==> src/rtl/io_router_pkg.sv <==
// rtl/io_router_pkg.sv - shared constants and helpers for the IO control router
// Purpose: LA lane base offsets, parameter limit checks, fanout bank slicing.
// Ports: none (package).
package io_router_pkg;

  localparam int LA_WIDTH        = 128;
  localparam int LA_OEB_IN_BASE  = 0;
  localparam int LA_OEB_OUT_BASE = 16;
  localparam int LA_IN_BASE      = 32;
  localparam int LA_OUT_BASE     = 48;
  localparam int MAX_IO          = 16;

  function automatic bit io_count_ok(input int n);
    return (n >= 1) && (n <= MAX_IO);
  endfunction

  function automatic bit params_ok(
    input int num_in,
    input int num_out,
    input int sync_stages,
    input int filter_len,
    input int num_banks,
    input int pipe_stages,
    input int fanout_w
  );
    return io_count_ok(num_in) && io_count_ok(num_out) &&
           (sync_stages >= 2) && (filter_len >= 1) &&
           (num_banks >= 1) && (pipe_stages >= 1) && (fanout_w >= 1);
  endfunction

  // Low bit of bank b inside the flattened fanout_out bus.
  function automatic int bank_lsb(input int bank, input int width);
    return bank * width;
  endfunction

endpackage

==> src/rtl/io_control_router_if.sv <==
// rtl/io_control_router_if.sv - logic-analyzer override bus
// Purpose: carries the LA data/enable lanes into the router.
// Signals: la_data_in[127:0] override values, la_oenb[127:0] active-low lane enables.
interface io_control_router_if;
  import io_router_pkg::*;

  logic [LA_WIDTH-1:0] la_data_in;
  logic [LA_WIDTH-1:0] la_oenb;

  modport master (output la_data_in, output la_oenb);
  modport slave  (input  la_data_in, input  la_oenb);
endinterface

==> src/rtl/io_sync_filter.sv <==
// rtl/io_sync_filter.sv - per-input synchronizer, glitch filter and edge pulses
// Purpose: synchronizes one pad, optionally replaces it with an LA override,
//          and only accepts a new level after FILTER_LEN consecutive cycles.
// Ports: clock, reset_n; pad (raw async input), ovr_en/ovr_val (LA override);
//        filt (filtered level), rise/fall (1-cycle pulses with filt changes).
module io_sync_filter #(
  parameter int SYNC_STAGES = 2,
  parameter int FILTER_LEN  = 3,
  parameter bit RESET_VAL   = 1'b0
) (
  input  logic clock,
  input  logic reset_n,
  input  logic pad,
  input  logic ovr_en,
  input  logic ovr_val,
  output logic filt,
  output logic rise,
  output logic fall
);

  localparam int            CW       = $clog2(FILTER_LEN + 1);
  localparam logic [CW-1:0] CNT_LAST = CW'(FILTER_LEN - 1);

  logic [SYNC_STAGES-1:0] sync_q;
  logic                   s_q;
  logic [CW-1:0]          cnt;

  always_ff @(posedge clock or negedge reset_n) begin
    if (!reset_n) begin
      sync_q <= {SYNC_STAGES{RESET_VAL}};
      s_q    <= RESET_VAL;
      cnt    <= '0;
      filt   <= RESET_VAL;
      rise   <= 1'b0;
      fall   <= 1'b0;
    end else begin
      sync_q <= {sync_q[SYNC_STAGES-2:0], pad};
      // The override is already synchronous, so it skips the sync chain.
      s_q    <= ovr_en ? ovr_val : sync_q[SYNC_STAGES-1];
      rise   <= 1'b0;
      fall   <= 1'b0;
      if (s_q == filt) begin
        // Returning to the accepted level restarts the stability count.
        cnt <= '0;
      end else if (cnt == CNT_LAST) begin
        filt <= s_q;
        cnt  <= '0;
        rise <= s_q;
        fall <= ~s_q;
      end else begin
        cnt <= cnt + CW'(1);
      end
    end
  end

endmodule

==> src/rtl/io_control_router.sv <==
// rtl/io_control_router.sv - pad / LA routing with filtered inputs and replicated fanout
// Purpose: registers pad OEBs and outputs with LA overrides, conditions each
//          pad input, and drives NUM_BANKS independent copies of the core bus.
// Ports: clock, reset_n; la (LA bus, slave); io_in/io_in_oeb; core_in and
//        rise/fall pulses; core_out/io_out/io_out_oeb; fanout_in/fanout_out.
module io_control_router
  import io_router_pkg::*;
#(
  parameter int                NUM_IN       = 5,
  parameter int                NUM_OUT      = 2,
  parameter int                SYNC_STAGES  = 2,
  parameter int                FILTER_LEN   = 3,
  parameter logic [NUM_IN-1:0] FILTER_MASK  = 5'b00011,
  parameter logic [NUM_IN-1:0] IN_RESET_VAL = 5'b10000,
  parameter int                FANOUT_W     = 64,
  parameter int                NUM_BANKS    = 2,
  parameter int                PIPE_STAGES  = 1
) (
  input  logic                          clock,
  input  logic                          reset_n,
  io_control_router_if.slave            la,
  input  logic [NUM_IN-1:0]             io_in,
  output logic [NUM_IN-1:0]             io_in_oeb,
  output logic [NUM_IN-1:0]             core_in,
  output logic [NUM_IN-1:0]             core_in_rise,
  output logic [NUM_IN-1:0]             core_in_fall,
  input  logic [NUM_OUT-1:0]            core_out,
  output logic [NUM_OUT-1:0]            io_out,
  output logic [NUM_OUT-1:0]            io_out_oeb,
  input  logic [FANOUT_W-1:0]           fanout_in,
  output logic [NUM_BANKS*FANOUT_W-1:0] fanout_out
);

  if (!params_ok(NUM_IN, NUM_OUT, SYNC_STAGES, FILTER_LEN,
                 NUM_BANKS, PIPE_STAGES, FANOUT_W)) begin : g_bad_params
    $error("io_control_router: parameter out of range");
  end

  // Only the low 64 LA lanes are mapped; the rest are intentionally ignored.
  logic unused_la;
  assign unused_la = ^{la.la_data_in, la.la_oenb};

  always_ff @(posedge clock or negedge reset_n) begin
    if (!reset_n) begin
      io_in_oeb  <= '1;
      io_out_oeb <= '0;
      io_out     <= '0;
    end else begin
      for (int i = 0; i < NUM_IN; i++) begin
        io_in_oeb[i] <= la.la_oenb[LA_OEB_IN_BASE + i] ? 1'b1
                                                        : la.la_data_in[LA_OEB_IN_BASE + i];
      end
      for (int j = 0; j < NUM_OUT; j++) begin
        io_out_oeb[j] <= la.la_oenb[LA_OEB_OUT_BASE + j] ? 1'b0
                                                          : la.la_data_in[LA_OEB_OUT_BASE + j];
        io_out[j]     <= la.la_oenb[LA_OUT_BASE + j] ? core_out[j]
                                                      : la.la_data_in[LA_OUT_BASE + j];
      end
    end
  end

  for (genvar i = 0; i < NUM_IN; i++) begin : g_in
    // Unmasked channels still run through the filter, just with a one-cycle window.
    io_sync_filter #(
      .SYNC_STAGES (SYNC_STAGES),
      .FILTER_LEN  (FILTER_MASK[i] ? FILTER_LEN : 1),
      .RESET_VAL   (IN_RESET_VAL[i])
    ) u_filter (
      .clock   (clock),
      .reset_n (reset_n),
      .pad     (io_in[i]),
      .ovr_en  (~la.la_oenb[LA_IN_BASE + i]),
      .ovr_val (la.la_data_in[LA_IN_BASE + i]),
      .filt    (core_in[i]),
      .rise    (core_in_rise[i]),
      .fall    (core_in_fall[i])
    );
  end

  for (genvar b = 0; b < NUM_BANKS; b++) begin : g_bank
    localparam int LSB = bank_lsb(b, FANOUT_W);

    // Each bank keeps its own chain so placement can put it near its drivers;
    // keep stops synthesis from merging the identical registers.
    (* keep *) logic [FANOUT_W-1:0] pipe_q [PIPE_STAGES];

    always_ff @(posedge clock or negedge reset_n) begin
      if (!reset_n) begin
        for (int s = 0; s < PIPE_STAGES; s++) begin
          pipe_q[s] <= '0;
        end
      end else begin
        pipe_q[0] <= fanout_in;
        for (int s = 1; s < PIPE_STAGES; s++) begin
          pipe_q[s] <= pipe_q[s-1];
        end
      end
    end

    assign fanout_out[LSB +: FANOUT_W] = pipe_q[PIPE_STAGES-1];
  end

endmodule

==> src/flat_wrapper.sv <==
// flat-port wrapper written by rule: the top's interface ports become plain ports
module io_control_router_flat import io_router_pkg::*;
#(
  parameter int                NUM_IN       = 5,
  parameter int                NUM_OUT      = 2,
  parameter int                SYNC_STAGES  = 2,
  parameter int                FILTER_LEN   = 3,
  parameter logic [NUM_IN-1:0] FILTER_MASK  = 5'b00011,
  parameter logic [NUM_IN-1:0] IN_RESET_VAL = 5'b10000,
  parameter int                FANOUT_W     = 64,
  parameter int                NUM_BANKS    = 2,
  parameter int                PIPE_STAGES  = 1
)
  (clock, reset_n, io_in, io_in_oeb, core_in, core_in_rise, core_in_fall, core_out, io_out, io_out_oeb, fanout_in, fanout_out, la_la_data_in, la_la_oenb);
  io_control_router_if la_i ();
  input  logic clock;
  input  logic reset_n;
  input  logic [NUM_IN-1:0] io_in;
  output logic [NUM_IN-1:0] io_in_oeb;
  output logic [NUM_IN-1:0] core_in;
  output logic [NUM_IN-1:0] core_in_rise;
  output logic [NUM_IN-1:0] core_in_fall;
  input  logic [NUM_OUT-1:0] core_out;
  output logic [NUM_OUT-1:0] io_out;
  output logic [NUM_OUT-1:0] io_out_oeb;
  input  logic [FANOUT_W-1:0] fanout_in;
  output logic [NUM_BANKS*FANOUT_W-1:0] fanout_out;
  input wire logic [$bits(la_i.la_data_in)-1:0] la_la_data_in;
  input wire logic [$bits(la_i.la_oenb)-1:0] la_la_oenb;
  assign la_i.la_data_in = la_la_data_in;
  assign la_i.la_oenb = la_la_oenb;
  io_control_router #(.NUM_IN(NUM_IN), .NUM_OUT(NUM_OUT), .SYNC_STAGES(SYNC_STAGES), .FILTER_LEN(FILTER_LEN), .FILTER_MASK(FILTER_MASK), .IN_RESET_VAL(IN_RESET_VAL), .FANOUT_W(FANOUT_W), .NUM_BANKS(NUM_BANKS), .PIPE_STAGES(PIPE_STAGES)) u_core (.clock(clock), .reset_n(reset_n), .la(la_i), .io_in(io_in), .io_in_oeb(io_in_oeb), .core_in(core_in), .core_in_rise(core_in_rise), .core_in_fall(core_in_fall), .core_out(core_out), .io_out(io_out), .io_out_oeb(io_out_oeb), .fanout_in(fanout_in), .fanout_out(fanout_out));
endmodule
==> config.mk <==
export PLATFORM = ihp-sg13g2
export DESIGN_NAME = io_control_router_flat
export DESIGN_NICKNAME = d
export VERILOG_FILES = /design/src/rtl/io_router_pkg.sv /design/src/rtl/io_control_router_if.sv /design/src/rtl/io_sync_filter.sv /design/src/rtl/io_control_router.sv /design/src/flat_wrapper.sv
export SDC_FILE = /design/constraint.sdc
export NUM_CORES = 1
export LEC_CHECK = 0
export ABC_AREA = 1
export BUFFER_PORTS_ARGS = -buffer_cell sg13g2_buf_2
export CELL_PAD_IN_SITES_DETAIL_PLACEMENT = 1
export CELL_PAD_IN_SITES_GLOBAL_PLACEMENT = 2
export CORE_AREA = 18 18 221 224
export CTS_CLUSTER_DIAMETER = 30
export CTS_CLUSTER_SIZE = 4
export DETAILED_ROUTE_END_ITERATION = 6
export DIE_AREA = 0 0 239 242
export MAX_ROUTING_LAYER = Metal4
export PLACE_DENSITY = 0.87
export SYNTH_ARGS = -nofsm -noshare
export SYNTH_HDL_FRONTEND = slang
export SYNTH_SLANG_ARGS = --single-unit
==> constraint.sdc <==
create_clock -name clock -period 0.8 [get_ports clock]
set_input_delay 0.12 -clock clock [delete_from_list [all_inputs] [get_ports clock]]
set_output_delay 0.12 -clock clock [all_outputs]
set_load 0.03 [all_outputs]
==> results.yml <==
status:
  outcome: "finished, violations left"
  violations: "fanout limit, setup timing"
detailed_routing:
  wl_metal2_mm: 12.1
  drc: 0
  antenna_left: 0
  wl_mm: 20.1
  vias_per_cell: 4.59
  wire_per_inst_um: 35.4
  dr_wl_metal4_um: 0
  drt-initial-drc-count: 83
  vias: 2614
  firstDrtPassIters: 3
  metal3_length_mm: 8.01
die:
  die_w_um: 239
  die_area_mm2: 0.0578
  core-area_mm2: 0.0413
  io_pins: 481
  start_util_pct: 16.6
  die_y_um: 242
  taps: 0
  rows: 54
global_routing:
  grt_use_total_pct: 6.34
  grt_start_max_net_pins: 17
  antenna_found_initial: 0
  grt_pass1_wl_mm: 28.0
  grt_pass1_vias: 3024
  overflow: 0
clock_tree:
  cts_buffers: 17
  root_buffer: "buf_8"
  cts_tree: "built"
  worstSkewPairLatency_ns: 0.30
  clk_path_buf_depth: 2
  clk_pin_slew_ns: 0.03
  numClockSinks: 107
  h-tree-depth: 4
logic_synthesis:
  netlist_instances: 321
  synth_area_mm2: 0.00687
  ys_warn_count: 1
  avgSynthCellArea_um2: 21.4
  syn_nets: 650
critical_path:
  crit_family: "buffers and inverters"
  cp.buffers_inverters: 3
  worstPathArrival_ns: 1.00
  r2r-start: "u_core.g_in[0].u_filter.filt"
  critPathCaptureType: "flip-flop"
  worstPathCellList: "dlygate4sd3_1 -> buf_2 -> nor2_1 -> dlygate4sd3_1"
  cpMostUsedCell: "dlygate4sd3_1"
  path_class: "in2reg"
  worst_path_largest_cell_delay_ns: 0.38
  required_ns: 0.98
  crit_slowest_cell: "dlygate4sd3_1"
  cp_max_fo: 1
  critPathLaunchType: "input pin"
  setup.worst_path.start: "la_la_oenb[0]"
  rrSetupSlack_ns: 0.21
power:
  ir_worst_vdd_mv: 18.8
  power_density_mw_per_mm2: 1290
  power_leakage_nw: 1970
layout:
  drive_gt1_share_pct: 52.0
  area_growth_pct: 58.2
  fin_area_mm2: 0.0109
  layout.nets: 895
  n_antenna_cell: 0
  final.fill_count: 2890
  instances_no_fill: 569
  final_common_cell: "buf_2"
  final_util_pct: 26.3
  final_cell_mix: "247 x buf_2, 103 x dfrbpq_1, 96 x dlygate4sd3_1"
min_path:
  hp-class: "in2reg"
  hp-start: "la_la_data_in[34]"
sta:
  drv_fanout: 1
  rsz0062_at_grt: "true"
  drv_slew: 0
  setup_viol: 1
  layout_min_cycle_time_ns: 0.817
  worstMarginPinSlew_ns: 0.192
  min_period_over_period_pct: 102
  max_freq_ghz: 1.22
  hold_violations: 0
  worst_slack_ns: -0.0173
  hold_slack_ns: 0.0349
  slew-limit-headroom_pct: 92.3
  fin_skew_ns: 0.00269
flow_run:
  maxCapViolations: 0
place:
  hpwl_mm: 14.8
  gp_congestion: 0.747
  dp_cells: 447
  postPlaceCellArea_mm2: 0.00837
  portBuffers: 252
==> power breakdown <==
group	internal [W]	switching (W)	total, W
clock network	0.00301	0.00158	0.00459
registers	0.00757	0.000169	0.00774
logic	0.000864	0.000876	0.00174
==> worst paths after layout <==
path,depth (start not counted),endpoint
max in group asynchronous,3,u_core.g_in[3].u_filter.sync_q[0]
setup reg to reg,3,u_core.g_in[0].u_filter.cnt[0]
min in group asynchronous,2,u_core.g_bank[0].pipe_q[40]
hold / removal,3,u_core.g_in[2].u_filter.s_q
setup / recovery,4,u_core.io_in_oeb[0]
hold reg to reg,0,u_core.g_in[0].u_filter.sync_q[1]
==> state kept, by name (all words and copies together), names as in the netlist <==
name                         cells
u_core.io_out                    2
u_core.g_bank.pipe_q            64
u_core.io_in_oeb                 5
u_core.g_in.u_filter.sync_q     10
u_core.g_in.u_filter.s_q         5
u_core.g_in.u_filter.filt        5
u_core.g_in.u_filter.cnt         4
u_core.g_in.u_filter.fall        5
u_core.io_out_oeb                2
u_core.g_in.u_filter.rise        5
==> per-layer routing <==
layer | GRT usage (%) | part of all wire, %
Metal5 | - | 0
Metal3 | 6.69 | 40
Metal4 | 0 | 0
Metal2 | 12.2 | 60
==> tightest hold or removal path, stage by stage <==
cell and delay (ns):
buf_2 0.06, inv_1 0.06, o21ai_1 0.06
==> per-stage QoR <==
| stage | setup slack, ns | total power, W | setup TNS [ns] |
|---|---|---|---|
| global placement | 0.0559 | 0.00908 | 0 |
| floorplan | 0.302 | 0.00856 | 0 |
| finish | -0.0173 | 0.0141 | -0.0173 |
| detailed placement | 0.0587 | 0.00912 | 0 |
| CTS | 0.00380 | 0.0142 | 0 |
| global route | -0.00796 | 0.0145 | -0.0408 |
==> timing repair <==
| action | in CTS | in global routing |
|---|---|---|
| endpoints found under the hold margin | 83 | 0 |
| endpoints found under the setup margin | 2 | 18 |
| setup buffers | 0 | 2 |
| resized for setup | 4 | 19 |
| hold buffers | 98 | 0 |
==> cell type report <==
class | count | area, µm² | share of cell area [%]
clock buffer | 17 | 749 | 6.89
clock inverter | 5 | 27.2 | 0.250
sequential | 107 | 5250 | 48.3
timing repair buffer | 372 | 4270 | 39.3
inverter | 19 | 114 | 1.05
multi-input combinational | 49 | 457 | 4.21
No activity file was read; power rests on OpenSTA's default activity.
